$ cat src/rtl/move_eval_sequencer_if.sv
// Handshake bundle between the move evaluation sequencer and the surrounding TPU datapath.
//
// master : the sequencer side (drives grid/layer requests, SPI bytes and status)
// slave  : the datapath / environment side (drives start, grid, layer and score responses)
//
// Signals:
//   moves_iv, total_move_id        start pulse and requested move count
//   compute_grid, move_num         grid build request for the current move index
//   grid_iv, current_move_id       grid built, move code of the current grid
//   layer_start, layer_idx         layer launch pulse and layer index
//   layer_done                     layer result landed in the buffer
//   dnn_iv, dnn_id                 final signed score
//   spi_ov, spi_od                 output byte stream
//   busy, error                    status
interface move_eval_sequencer_if #(
    parameter int unsigned DATA_WIDTH = 8,
    parameter int unsigned MOVE_WIDTH = 16
);
    logic                  moves_iv;
    logic [7:0]            total_move_id;
    logic                  compute_grid;
    logic [7:0]            move_num;
    logic                  grid_iv;
    logic [MOVE_WIDTH-1:0] current_move_id;
    logic                  layer_start;
    logic [3:0]            layer_idx;
    logic                  layer_done;
    logic                  dnn_iv;
    logic [DATA_WIDTH-1:0] dnn_id;
    logic                  spi_ov;
    logic [DATA_WIDTH-1:0] spi_od;
    logic                  busy;
    logic                  error;

    modport master (
        input  moves_iv, total_move_id, grid_iv, current_move_id, layer_done, dnn_iv, dnn_id,
        output compute_grid, move_num, layer_start, layer_idx, spi_ov, spi_od, busy, error
    );

    modport slave (
        output moves_iv, total_move_id, grid_iv, current_move_id, layer_done, dnn_iv, dnn_id,
        input  compute_grid, move_num, layer_start, layer_idx, spi_ov, spi_od, busy, error
    );
endinterface

$ cat src/rtl/move_eval_sequencer.sv
// Per-move evaluation sequencer: walks move indices through the grid decoder, runs NUM_LAYERS
// DNN layers per move, keeps the signed argmax of the final score and ships the winning move
// code out as two SPI bytes (high byte first).
//
// Ports:
//   clk   clock
//   rst   synchronous active-high reset
//   bus   move_eval_sequencer_if.master (start, grid, layer, score, SPI and status signals)
//
// Optional feature: define MOVE_EVAL_TIMEOUT_EN to enable a per-wait-state watchdog that flags
// error and skips the stalled move after TIMEOUT_CYCLES cycles. Without it the wait states block
// indefinitely and error is tied low.
module move_eval_sequencer #(
    parameter int unsigned DATA_WIDTH     = 8,
    parameter int unsigned MOVE_WIDTH     = 16,
    parameter int unsigned MAX_MOVES      = 220,
    parameter int unsigned NUM_LAYERS     = 4,
    parameter int unsigned TIMEOUT_CYCLES = 4096
) (
    input logic                   clk,
    input logic                   rst,
    move_eval_sequencer_if.master bus
);

    localparam logic [7:0] MaxMoves  = 8'(MAX_MOVES);
    localparam logic [3:0] LastLayer = 4'(NUM_LAYERS - 1);

    typedef enum logic [3:0] {
        StIdle,
        StReqGrid,
        StWaitGrid,
        StStartLayer,
        StWaitLayer,
        StWaitScore,
        StNextMove,
        StSendHi,
        StSendLo
    } state_e;

    state_e                        state_q, state_d;
    logic   [7:0]                  count_q;
    logic   [7:0]                  move_num_q;
    logic   [3:0]                  layer_idx_q;
    logic   [MOVE_WIDTH-1:0]       cur_move_q;
    logic                          score_seen_q;
    logic                          best_valid_q;
    logic   signed [DATA_WIDTH-1:0] best_score_q;
    logic   [MOVE_WIDTH-1:0]       best_move_q;

    logic                  compute_grid_q;
    logic                  layer_start_q;
    logic                  spi_ov_q;
    logic [DATA_WIDTH-1:0] spi_od_q;
    logic                  busy_q;

    logic       start_ok;
    logic [7:0] count_new;
    logic       last_layer;
    logic       more_moves;
    logic       take_score;
    logic       timeout;

`ifdef MOVE_EVAL_TIMEOUT_EN
    localparam logic [15:0] TimeoutLast = 16'(TIMEOUT_CYCLES - 1);
    logic [15:0] wait_cnt_q;
    logic        error_q;
    logic        in_wait;
`endif

    always_comb begin
        state_d    = state_q;
        take_score = 1'b0;
        timeout    = 1'b0;
        start_ok   = (state_q == StIdle) && bus.moves_iv;
        count_new  = (bus.total_move_id > MaxMoves) ? MaxMoves : bus.total_move_id;
        last_layer = (layer_idx_q == LastLayer);
        more_moves = ({1'b0, move_num_q} + 9'd1) < {1'b0, count_q};

        unique case (state_q)
            StIdle: begin
                if (bus.moves_iv) begin
                    state_d = (count_new == 8'd0) ? StSendHi : StReqGrid;
                end
            end
            StReqGrid:    state_d = StWaitGrid;
            StWaitGrid:   if (bus.grid_iv) state_d = StStartLayer;
            StStartLayer: state_d = StWaitLayer;
            StWaitLayer: begin
                // The score may beat the last layer_done; only the first one per move counts.
                take_score = last_layer && bus.dnn_iv && !score_seen_q;
                if (bus.layer_done) begin
                    if (!last_layer)                      state_d = StStartLayer;
                    else if (score_seen_q || take_score) state_d = StNextMove;
                    else                                  state_d = StWaitScore;
                end
            end
            StWaitScore: begin
                if (bus.dnn_iv) begin
                    take_score = !score_seen_q;
                    state_d    = StNextMove;
                end
            end
            StNextMove: state_d = more_moves ? StReqGrid : StSendHi;
            StSendHi:   state_d = StSendLo;
            StSendLo:   state_d = StIdle;
            default:    state_d = StIdle;
        endcase

`ifdef MOVE_EVAL_TIMEOUT_EN
        in_wait = state_q inside {StWaitGrid, StWaitLayer, StWaitScore};
        // Watchdog only fires when no real event moved the FSM this cycle.
        if (in_wait && (state_d == state_q) && (wait_cnt_q == TimeoutLast)) begin
            timeout    = 1'b1;
            take_score = 1'b0;
            state_d    = StNextMove;
        end
`endif
    end

    always_ff @(posedge clk) begin
        if (rst) begin
            state_q        <= StIdle;
            count_q        <= '0;
            move_num_q     <= '0;
            layer_idx_q    <= '0;
            cur_move_q     <= '0;
            score_seen_q   <= 1'b0;
            best_valid_q   <= 1'b0;
            best_score_q   <= '0;
            best_move_q    <= '0;
            compute_grid_q <= 1'b0;
            layer_start_q  <= 1'b0;
            spi_ov_q       <= 1'b0;
            spi_od_q       <= '0;
            busy_q         <= 1'b0;
`ifdef MOVE_EVAL_TIMEOUT_EN
            wait_cnt_q     <= '0;
            error_q        <= 1'b0;
`endif
        end else begin
            state_q <= state_d;

            if (start_ok) begin
                count_q      <= count_new;
                move_num_q   <= '0;
                layer_idx_q  <= '0;
                score_seen_q <= 1'b0;
                best_valid_q <= 1'b0;
                best_score_q <= '0;
                best_move_q  <= '0;
            end

            if ((state_q == StWaitGrid) && bus.grid_iv) begin
                cur_move_q <= bus.current_move_id;
            end

            if ((state_q == StWaitLayer) && bus.layer_done && !last_layer) begin
                layer_idx_q <= layer_idx_q + 4'd1;
            end

            if ((state_q == StNextMove) && more_moves) begin
                move_num_q   <= move_num_q + 8'd1;
                layer_idx_q  <= '0;
                score_seen_q <= 1'b0;
            end

            // Strict compare keeps the lowest move index on ties.
            if (take_score) begin
                score_seen_q <= 1'b1;
                if (!best_valid_q || ($signed(bus.dnn_id) > best_score_q)) begin
                    best_valid_q <= 1'b1;
                    best_score_q <= $signed(bus.dnn_id);
                    best_move_q  <= cur_move_q;
                end
            end

`ifdef MOVE_EVAL_TIMEOUT_EN
            if (state_d != state_q) begin
                wait_cnt_q <= '0;
            end else if (in_wait) begin
                wait_cnt_q <= wait_cnt_q + 16'd1;
            end
            if (start_ok) begin
                error_q <= 1'b0;
            end else if (timeout) begin
                error_q <= 1'b1;
            end
`endif

            // Outputs are registered from the next state so they line up with state_q.
            compute_grid_q <= (state_d == StReqGrid);
            layer_start_q  <= (state_d == StStartLayer);
            busy_q         <= (state_d != StIdle);
            spi_ov_q       <= (state_d == StSendHi) || (state_d == StSendLo);
            // A zero-count start jumps straight to SEND_HI while best_move_q is still stale.
            if ((state_d == StSendHi) && !start_ok) begin
                spi_od_q <= best_move_q[MOVE_WIDTH-1:DATA_WIDTH];
            end else if (state_d == StSendLo) begin
                spi_od_q <= best_move_q[DATA_WIDTH-1:0];
            end else begin
                spi_od_q <= '0;
            end
        end
    end

    assign bus.compute_grid = compute_grid_q;
    assign bus.move_num     = move_num_q;
    assign bus.layer_start  = layer_start_q;
    assign bus.layer_idx    = layer_idx_q;
    assign bus.spi_ov       = spi_ov_q;
    assign bus.spi_od       = spi_od_q;
    assign bus.busy         = busy_q;
`ifdef MOVE_EVAL_TIMEOUT_EN
    assign bus.error        = error_q;
`else
    assign bus.error        = 1'b0;
`endif

endmodule

$ cat src/flat_wrapper.sv
// flat-port wrapper written by rule: the top's interface ports become plain ports
module move_eval_sequencer_flat 
#(
    parameter int unsigned DATA_WIDTH     = 8,
    parameter int unsigned MOVE_WIDTH     = 16,
    parameter int unsigned MAX_MOVES      = 220,
    parameter int unsigned NUM_LAYERS     = 4,
    parameter int unsigned TIMEOUT_CYCLES = 4096
)
  (clk, rst, bus_moves_iv, bus_total_move_id, bus_grid_iv, bus_current_move_id, bus_layer_done, bus_dnn_iv, bus_dnn_id, bus_compute_grid, bus_move_num, bus_layer_start, bus_layer_idx, bus_spi_ov, bus_spi_od, bus_busy, bus_error);
  move_eval_sequencer_if #(.DATA_WIDTH(DATA_WIDTH), .MOVE_WIDTH(MOVE_WIDTH)) bus_i ();
  input logic clk;
  input logic rst;
  input wire logic [$bits(bus_i.moves_iv)-1:0] bus_moves_iv;
  input wire logic [$bits(bus_i.total_move_id)-1:0] bus_total_move_id;
  input wire logic [$bits(bus_i.grid_iv)-1:0] bus_grid_iv;
  input wire logic [$bits(bus_i.current_move_id)-1:0] bus_current_move_id;
  input wire logic [$bits(bus_i.layer_done)-1:0] bus_layer_done;
  input wire logic [$bits(bus_i.dnn_iv)-1:0] bus_dnn_iv;
  input wire logic [$bits(bus_i.dnn_id)-1:0] bus_dnn_id;
  output wire logic [$bits(bus_i.compute_grid)-1:0] bus_compute_grid;
  output wire logic [$bits(bus_i.move_num)-1:0] bus_move_num;
  output wire logic [$bits(bus_i.layer_start)-1:0] bus_layer_start;
  output wire logic [$bits(bus_i.layer_idx)-1:0] bus_layer_idx;
  output wire logic [$bits(bus_i.spi_ov)-1:0] bus_spi_ov;
  output wire logic [$bits(bus_i.spi_od)-1:0] bus_spi_od;
  output wire logic [$bits(bus_i.busy)-1:0] bus_busy;
  output wire logic [$bits(bus_i.error)-1:0] bus_error;
  assign bus_i.moves_iv = bus_moves_iv;
  assign bus_i.total_move_id = bus_total_move_id;
  assign bus_i.grid_iv = bus_grid_iv;
  assign bus_i.current_move_id = bus_current_move_id;
  assign bus_i.layer_done = bus_layer_done;
  assign bus_i.dnn_iv = bus_dnn_iv;
  assign bus_i.dnn_id = bus_dnn_id;
  assign bus_compute_grid = bus_i.compute_grid;
  assign bus_move_num = bus_i.move_num;
  assign bus_layer_start = bus_i.layer_start;
  assign bus_layer_idx = bus_i.layer_idx;
  assign bus_spi_ov = bus_i.spi_ov;
  assign bus_spi_od = bus_i.spi_od;
  assign bus_busy = bus_i.busy;
  assign bus_error = bus_i.error;
  move_eval_sequencer #(.DATA_WIDTH(DATA_WIDTH), .MOVE_WIDTH(MOVE_WIDTH), .MAX_MOVES(MAX_MOVES), .NUM_LAYERS(NUM_LAYERS), .TIMEOUT_CYCLES(TIMEOUT_CYCLES)) u_core (.clk(clk), .rst(rst), .bus(bus_i));
endmodule
$ cat config.mk
export PLATFORM = asap7
export DESIGN_NAME = move_eval_sequencer_flat
export DESIGN_NICKNAME = d
export VERILOG_FILES = /design/src/rtl/move_eval_sequencer_if.sv /design/src/rtl/move_eval_sequencer.sv /design/src/flat_wrapper.sv
export SDC_FILE = /design/constraint.sdc
export NUM_CORES = 1
export LEC_CHECK = 0
export BUFFER_PORTS_ARGS = -buffer_cell BUFx2_ASAP7_75t_R
export CAP_MARGIN = 5
export CELL_PAD_IN_SITES_DETAIL_PLACEMENT = 2
export CELL_PAD_IN_SITES_GLOBAL_PLACEMENT = 2
export CORE_ASPECT_RATIO = 0.6
export CORE_UTILIZATION = 38
export CORNER = BC
export CTS_CLUSTER_DIAMETER = 20
export DETAILED_ROUTE_END_ITERATION = 10
export PLACE_DENSITY_LB_ADDON = 0.1
export SYNTH_ARGS = -nofsm -noshare
export SYNTH_HDL_FRONTEND = slang
export SYNTH_SLANG_ARGS = --single-unit
$ cat constraint.sdc
# times in ps, capacitances in fF
create_clock -name clk -period 340 [get_ports clk]
set_input_delay 17 -clock clk [delete_from_list [all_inputs] [get_ports clk]]
set_output_delay 17 -clock clk [all_outputs]
set_load 1 [all_outputs]
==> results.env, run 1 <==
POWERDENSITY_nW_PER_UM2=11600
POST-ROUTE-CELL-AREA_SQ_UM=67.8
POST_ROUTE_CLOCK_PERIOD_UTILIZATION_PCT=85.1
SYNTH.YOSYS.SEQ_AREA_SHARE_PCT=40.1
RATIO_OF_CELLS_WITH_DRIVE_ABOVE_1_IN_THE_FINAL_LAYOUT_PCT=42.7
CRIT-REG2REG-CAPTURE='u_core.bus.move_num[7]$_SDFFE_PP0P_'
DIE_X_UM=17.8
CLOCK_LATENCY_PS=48
WORSTREG2REGSTART='u_core.bus.move_num[3]$_SDFFE_PP0P_'
SYN2LAYOUT_AREA_GROWTH_PCT=19.7
R2R.WORST_PATH.CELLS=8
POST_SYNTH_NUM_CELL_TYPES=42
FINAL.FILL_COUNT=973
GRT-OVFL-TOTAL=0
STATUS='complete, no violations'
WORST-ENDPOINT-ARRIVAL_PS=329
FIRST_GLOBAL_VIAS=4296
START_KIND='flip-flop'
MAX-CAP-VIOLATIONS=0
SYNTHFLOPTYPE='DFFHQNx1_ASAP7_75t_R'
CLK_PIN_SLEW_PS=20
CLOCKROOTBUFFER='BUFx4_ASAP7_75t_R'
KIND_OF_END_POINT_OF_THE_CRITICAL_PATH='flip-flop'
TRITONCTS='built'
POSTSYNTH.ASYNCRESETSHARE_PCT=0
DPL-INSTANCE-AREA_SQ_UM=61.3
SYNTH_TOP_CELLS_BY_AREA='DFFHQNx1_ASAP7_75t_R (40%), AOI21x1_ASAP7_75t_R (5.8%), NAND2x1_ASAP7_75t_R (5.1%), OA211x2_ASAP7_75t_R (4.9%), OR3x1_ASAP7_75t_R (4.6%)'
PATH_CLASS='flip-flop to flip-flop'
TIMING.FINAL.SETUP_VIOLATIONS=0
RSZ0062_AT_GRT='no'
TIMING_WORST_SLEW_PIN_VALUE_PS=108
NUM_CTS_BUFFERS=9
POSTSYNTHREGISTERBITS=78
CRITPATHCAPTURE='u_core.bus.move_num[7]$_SDFFE_PP0P_'
POWER.IR.VDD_WORST_uV=3050
MAXIMUM_NUMBER_OF_PINS_ON_ONE_NET_BEFORE_GLOBAL_ROUTE_REPAIR=34
NUMBER_OF_NETS_IN_THE_SYNTHESIZED_NETLIST=471
DRT_ITER0_DRC=75
SYNTH_TOP_AREA_SHARE_PCT=40.1
COUNT_OF_BUFFERS_FROM_PORT_BUFFERING=61
LEAKAGE_uW=0.0422
SYNTHMOSTINSTANTIATEDCELL='DFFHQNx1_ASAP7_75t_R'
POST_SYNTHESIS_CELLS=433
H-TREE-DEPTH=3
MIN_PERIOD_PS=289
NET_COUNT_OF_THE_FINISHED_LAYOUT=576
SYNTHESIS.AREA_SQ_UM=56.7
CORE_SQ_UM=144
DRC=0
N_ANTENNA_CELL=0
PLACE_CONGESTION=0.551
TOTALNEGATIVESETUPSLACK_PS=0
SYNTHESIS.YOSYS.WARNINGS=1
DRT-TOTAL-WL_MM=1.34
ANTENNA_LEFT=0
DIE_HEIGHT_UM=11.5
DR_TOTAL_VIAS=4347
DP_HPWL_UM=915
MAX-CLOCK-PATH-BUFFERS=2
MAX-SLEW-MARGIN-REL_PCT=66.4
START_UTIL_PCT=39.3
NUMCLOCKSINKS=78
FLOORPLAN.DIE_AREA_SQ_UM=204
ROUTE.DETAILED.VIAS_PER_INST=7.11
DRT-PASS1-ITER-COUNT=4
GRT_FIRST_PASS_WIRELENGTH_MM=2.17
IOS=63
TIMING.CRITICAL_PATH.FANOUT_MAX=8
TIMING_HOLD_VIOLATIONS_FINAL=0
STARTPOINT='u_core.bus.move_num[3]$_SDFFE_PP0P_'
ROUTEDWLPERCELL_UM=2.20
STD_CELL_ROWS=34
CP_DATA_REQUIRED_TIME_PS=380
SYNTH.LARGEST_AREA_CELL='DFFHQNx1_ASAP7_75t_R'
SYNTHESIS.AREA_PER_INSTANCE_SQ_UM=0.131
RANKING_OF_SYNTHESIZED_CELLS_BY_INSTANCE_COUNT='DFFHQNx1_ASAP7_75t_R (78), INVx1_ASAP7_75t_R (47), NAND2x1_ASAP7_75t_R (33)'
MIN-DELAY-PATH-CLASS='input port to flip-flop'
REGTOREGSETUPSLACK_PS=51
FINALMAXSLEWVIOLATIONS=0
ACHIEVABLE-FREQUENCY_MHz=3460
GRTUSAGETOTAL_PCT=8.15
CTS_POST_SETUP_BUFFERS_INSERTED=0
TIMING.CLOCK.SKEW_PS=3.42
## how the worst min path moves through the flow
| stage | startpoint | end | depth (start not counted) |
|---|---|---|---|
| floorplan | bus_dnn_id[0] | u_core.best_score_q[0]$_SDFF_PP0_ | 2 |
| global route | bus_total_move_id[7] | u_core.count_q[7]$_SDFFE_PP0P_ | 3 |
| detailed placement | u_core.best_move_q[0]$_SDFF_PP0_ | u_core.bus.spi_od[0]$_SDFF_PP0_ | 1 |
| global placement | u_core.best_move_q[0]$_SDFF_PP0_ | u_core.bus.spi_od[0]$_SDFF_PP0_ | 1 |
| finish | rst | u_core.bus.move_num[6]$_SDFFE_PP0P_ | 2 |
| CTS | bus_total_move_id[6] | u_core.count_q[6]$_SDFFE_PP0P_ | 3 |
## sequential cells by signal (all words and copies together), names as in the netlist
| register | flops |
|---|---|
| u_core.score_seen_q | 1 |
| u_core.bus.layer_idx | 4 |
| u_core.best_score_q | 8 |
| u_core.best_move_q | 16 |
| u_core.bus.spi_ov | 1 |
| u_core.bus.move_num | 8 |
| u_core.bus.layer_start | 1 |
| u_core.bus.spi_od | 8 |
| u_core.best_valid_q | 1 |
| u_core.cur_move_q | 16 |
| u_core.state_q | 4 |
| u_core.count_q | 8 |
| u_core.bus.busy | 1 |
| u_core.bus.compute_grid | 1 |
## report_power, final
| part | internal [uW] | switching, uW | leakage [uW] | total (uW) |
|---|---|---|---|---|
| logic | 65.0 | 68.9 | 0.0278 | 134 |
| registers | 371 | 16.7 | 0.0128 | 388 |
| clock network | 117 | 145 | 0.00161 | 262 |
| total | 553 | 231 | 0.0422 | 784 |
## cells in the final DEF, fill, tap and decap left out, types with 3 or more instances in the layout
cell                  instances
OAI21x1_ASAP7_75t_R           7
NAND2x1_ASAP7_75t_R          33
AND3x1_ASAP7_75t_R           12
OR2x2_ASAP7_75t_R            19
AO221x1_ASAP7_75t_R           6
AND4x1_ASAP7_75t_R            6
XNOR2x2_ASAP7_75t_R           4
OR4x1_ASAP7_75t_R            10
OA211x2_ASAP7_75t_R          24
AND2x2_ASAP7_75t_R           15
OR5x1_ASAP7_75t_R             3
AOI21x1_ASAP7_75t_R          28
BUFx4_ASAP7_75t_R             9
BUFx2_ASAP7_75t_R           118
DFFHQNx1_ASAP7_75t_R         78
NOR2x1_ASAP7_75t_R           12
AO32x1_ASAP7_75t_R            3
OA222x2_ASAP7_75t_R           3
OR3x1_ASAP7_75t_R            30
AO21x1_ASAP7_75t_R           16
OA21x2_ASAP7_75t_R           12
INVx1_ASAP7_75t_R            47
BUFx3_ASAP7_75t_R             6
OAI22x1_ASAP7_75t_R           9
AO22x1_ASAP7_75t_R            5
## area by class of cell
| cell class | instances | area, sq um | area share, % |
|---|---|---|---|
| inverter | 47 | 2.06 | 3.03 |
| multi-input combinational | 277 | 29.5 | 43.5 |
| clock inverter | 6 | 1.02 | 1.51 |
| tie | 1 | 0.0437 | 0.0645 |
| timing repair buffer | 124 | 9.13 | 13.5 |
| tap | 68 | 1.98 | 2.92 |
| clock buffer | 10 | 1.36 | 2.00 |
| sequential | 78 | 22.7 | 33.5 |
## per-layer routing
layer	vias up	global-route usage [%]	wire length, um
M4	42	2.51	67
M6	0	0	0
M2	2427	20.2	631
M3	162	15.2	607
M5	0	1.94	36
M7	-	0	0
M1	1716	-	-
## what timing repair did
item / CTS / global route
resized for setup: 0 / 0
hold buffers: 56 / 1
endpoints found under the hold margin: 32 / 1
## metrics by stage
stage               setup slack [ps]  hold slack, ps  total power, uW  cells  util, %
floorplan                       64.1            22.2              497    433        -
global placement                58.2            34.6              519    538     42.5
detailed placement              53.7            34.8              521    538     42.5
CTS                             53.6            1.10              786    610     46.9
global route                    44.5            1.66              805    611     47.0
finish                          50.8            2.47              784    611     47.0
## kinds of logic (layout without fill, tap and decap cells)
family,count (synthesis),after routing,synth area share [%]
adders and majority gates,1,1,0.232
DFF,78,78,40.1
buffers and inverters,77,187,7.77
other,1,1,0.0772
and+or+nand+nor,151,151,25.0
AOI/OAI and AO/OA,118,118,24.8
xor gates and xnor gates,7,7,2.01
## worst max-delay path: stages (launching register included)
cell and delay [ps]:
DFFHQNx1_ASAP7_75t_R 42, OR5x1_ASAP7_75t_R 58, XNOR2x1_ASAP7_75t_R 30, AO32x1_ASAP7_75t_R 32, OR3x1_ASAP7_75t_R 23, AO21x2_ASAP7_75t_R 24, AND2x4_ASAP7_75t_R 20, OR4x1_ASAP7_75t_R 34
NAND3x2_ASAP7_75t_R 15
(Power assumes the default switching activity.)
==> run 2, diff against run 1 <==
Settings changed: CAP_MARGIN 5 to default, HOLD_SLACK_MARGIN from default to 15.0.
==> run 2 against run 1 <==
  * Utilization rose by 2.4 points
  * Worst hold slack better by 17 ps
  * Combinational power is 11% higher
  * Wire length grew 7.3%
  * Non-clock buffer count grew 48
  * Critical path type unchanged
  * Largest cell class unchanged
==> results.env, run 2 (same netlist as run 1, synthesis figures left out) <==
DP_HPWL_UM=915  # unchanged
LAYOUT_COMMONEST_CELL='BUFx2_ASAP7_75t_R'
MAX-CLOCK-PATH-BUFFERS=2  # unchanged
DIE_HEIGHT_UM=11.5  # unchanged
R2R.WORST_PATH.CELLS=8  # unchanged
DRT_ITER0_DRC=81  # +8.0%
POST-ROUTE-CELL-AREA_SQ_UM=71.3  # +5.2%
TRITONCTS='built'
MAX-CAP-VIOLATIONS=0  # unchanged
PATH_CELLS='OR5x1 > XNOR2x1 > AO32x1 > OR4x1 > OA21x2 > AND2x4 > OR4x1 > NAND3x2'
RATIO_OF_CELLS_WITH_DRIVE_ABOVE_1_IN_THE_FINAL_LAYOUT_PCT=47.4  # +4.7 points
WORST-ENDPOINT-ARRIVAL_PS=329  # about the same
DRT-PASS1-ITER-COUNT=4  # unchanged
DELAY_OF_THE_SLOWEST_CRITICAL_PATH_STAGE_PS=58  # about the same
MOST-COMMON-LAYOUT-CELLS='BUFx2_ASAP7_75t_R (166), DFFHQNx1_ASAP7_75t_R (78), INVx1_ASAP7_75t_R (47)'
DR_TOTAL_VIAS=4605  # +5.9%
CELL_SEEN_MOST_OFTEN_AMONG_CRITICAL_PATH_STAGES='OR4x1_ASAP7_75t_R'
CRITPATHCAPTURE='u_core.bus.move_num[7]$_SDFFE_PP0P_'
N_ANTENNA_CELL=0  # unchanged
GRT_FIRST_PASS_WIRELENGTH_MM=2.32  # +7.0%
KIND_OF_END_POINT_OF_THE_CRITICAL_PATH='flip-flop'
CP_DATA_REQUIRED_TIME_PS=380  # about the same
CLOCK_LATENCY_PS=48  # about the same
STATUS='complete, no violations'
IOS=63  # unchanged
START_KIND='flip-flop'
FLOORPLAN.DIE_AREA_SQ_UM=204  # unchanged
TIMING_WORST_SLEW_PIN_VALUE_PS=111  # +3.32 ps
CTS_RESIZED=0  # unchanged
TOTALNEGATIVESETUPSLACK_PS=0  # unchanged
DRT-TOTAL-WL_MM=1.44  # +7.3%
ACHIEVABLE-FREQUENCY_MHz=3460  # about the same
PATH_CLASS='flip-flop to flip-flop'
WORSTREG2REGSTART='u_core.bus.move_num[3]$_SDFFE_PP0P_'
MAXIMUM_NUMBER_OF_PINS_ON_ONE_NET_BEFORE_GLOBAL_ROUTE_REPAIR=34  # unchanged
NUMCLOCKSINKS=78  # unchanged
DIE_X_UM=17.8  # unchanged
LEAKAGE_uW=0.0454  # +7.5%
RSZ0062_AT_GRT='no'
NET_COUNT_OF_THE_FINISHED_LAYOUT=624  # +8.3%
NUM_CTS_BUFFERS=9  # unchanged
MIN_PERIOD_PS=289  # +0.191 ps
DPL-INSTANCE-AREA_SQ_UM=61.3  # unchanged
REGTOREGSETUPSLACK_PS=51  # about the same
STARTPOINT='u_core.bus.move_num[3]$_SDFFE_PP0P_'
TIMING_HOLD_VIOLATIONS_FINAL=0  # unchanged
ANTENNA_LEFT=0  # unchanged
STD_CELL_ROWS=34  # unchanged
POWER.IR.VDD_WORST_uV=3070  # +0.74%
ROUTE.DETAILED.VIAS_PER_INST=6.99  # -1.8%
PLACE_CONGESTION=0.551  # unchanged
CLK_PIN_SLEW_PS=21  # about the same
DRC=0  # unchanged
LARGEST_REGISTERS='u_core.best_move_q x16, u_core.cur_move_q x16'
POWERDENSITY_nW_PER_UM2=11200  # -3.0%
MAX-SLEW-MARGIN-REL_PCT=65.3  # -1.0 points
WORST_PATH_MAX_DELAY_CELL='OR5x1_ASAP7_75t_R'
FIRST_GLOBAL_VIAS=4637  # +7.9%
GRTUSAGETOTAL_PCT=8.73  # +0.58 points
START_UTIL_PCT=39.3  # unchanged
TIMING.CRITICAL_PATH.FANOUT_MAX=8  # unchanged
TIMING.FINAL.SETUP_VIOLATIONS=0  # unchanged
FINALMAXSLEWVIOLATIONS=0  # unchanged
GRT-OVFL-TOTAL=0  # unchanged
ROUTEDWLPERCELL_UM=2.19  # -0.52%
H-TREE-DEPTH=3  # unchanged
TIMING.CLOCK.SKEW_PS=3.32  # -0.0940 ps
COUNT_OF_BUFFERS_FROM_PORT_BUFFERING=61  # unchanged
CORE_SQ_UM=144  # unchanged
WORST_HOLD_SLACK_PS=19.2  # +16.7 ps
CRIT-REG2REG-CAPTURE='u_core.bus.move_num[7]$_SDFFE_PP0P_'
CTS_POST_SETUP_BUFFERS_INSERTED=0  # unchanged
POST-LAYOUT-TOTAL-POWER_uW=800  # +2.0%
FIN_UTIL_PCT=49.4  # +2.4 points
POST_ROUTE_CLOCK_PERIOD_UTILIZATION_PCT=85.1  # about the same
CLOCKROOTBUFFER='BUFx4_ASAP7_75t_R'
SYN2LAYOUT_AREA_GROWTH_PCT=25.8
MIN-DELAY-PATH-CLASS='input port to flip-flop'
[run 2: cell type report]
class,instances,area [sq um]
fillers,1002,73.0
multi-input cells,277,29.5
flip-flops and latches,78,22.7
repair buffers,172,12.6
inverters,47,2.06
well taps,68,1.98
clock buffers,10,1.36
clock inverters,6,1.02
tie cells,1,0.0437
[run 2: what timing repair did]
action	4_1_cts	5_1_grt
endpoints found under the setup margin	0	0
hold buffers	105	0
endpoints found under the hold margin	34	0
[run 2: per-layer routing]
| metal | up-vias | routed length, um | global-route usage (%) |
|---|---|---|---|
| M7 | - | 0 | 0 |
| M6 | 0 | 0 | 0 |
| M5 | 0 | 41 | 2.19 |
| M4 | 42 | 67 | 2.56 |
| M3 | 167 | 670 | 17.0 |
| M2 | 2584 | 662 | 20.7 |
| M1 | 1812 | - | - |
[run 2: worst max-delay path, delay by kind of cell, from the launching register on]
kind / cells / cell delay (ps)
DFF: 1 / 42
and+or+nand+nor: 5 / 155
AOI/OAI and AO/OA: 2 / 50
xor gates and xnor gates: 1 / 30
[run 2: per-stage QoR]
step	cells	setup slack [ps]
after global routing	659	44.4
final	659	50.6
after detailed placement	538	53.7
after floorplan	433	64.1
after CTS	659	53.6
after global placement	538	58.2
[run 2: worst min path at each step]
stage	start	endpoint	slack, ps	cells past startpoint
CTS	bus_layer_done	u_core.bus.layer_idx[0]$_SDFFE_PP0P_	17	4
floorplan	bus_dnn_id[0]	u_core.best_score_q[0]$_SDFF_PP0_	22	2
detailed placement	u_core.best_move_q[0]$_SDFF_PP0_	u_core.bus.spi_od[0]$_SDFF_PP0_	35	1
global placement	u_core.best_move_q[0]$_SDFF_PP0_	u_core.bus.spi_od[0]$_SDFF_PP0_	35	1
finish	bus_layer_done	u_core.bus.layer_idx[0]$_SDFFE_PP0P_	19	4
global route	bus_total_move_id[5]	u_core.count_q[5]$_SDFFE_PP0P_	18	5
[run 2: power breakdown]
part	switching [uW]	total, uW	internal (uW)
Combinational	73.2	149	75.7
Clock	146	263	117
Sequential	16.9	388	371
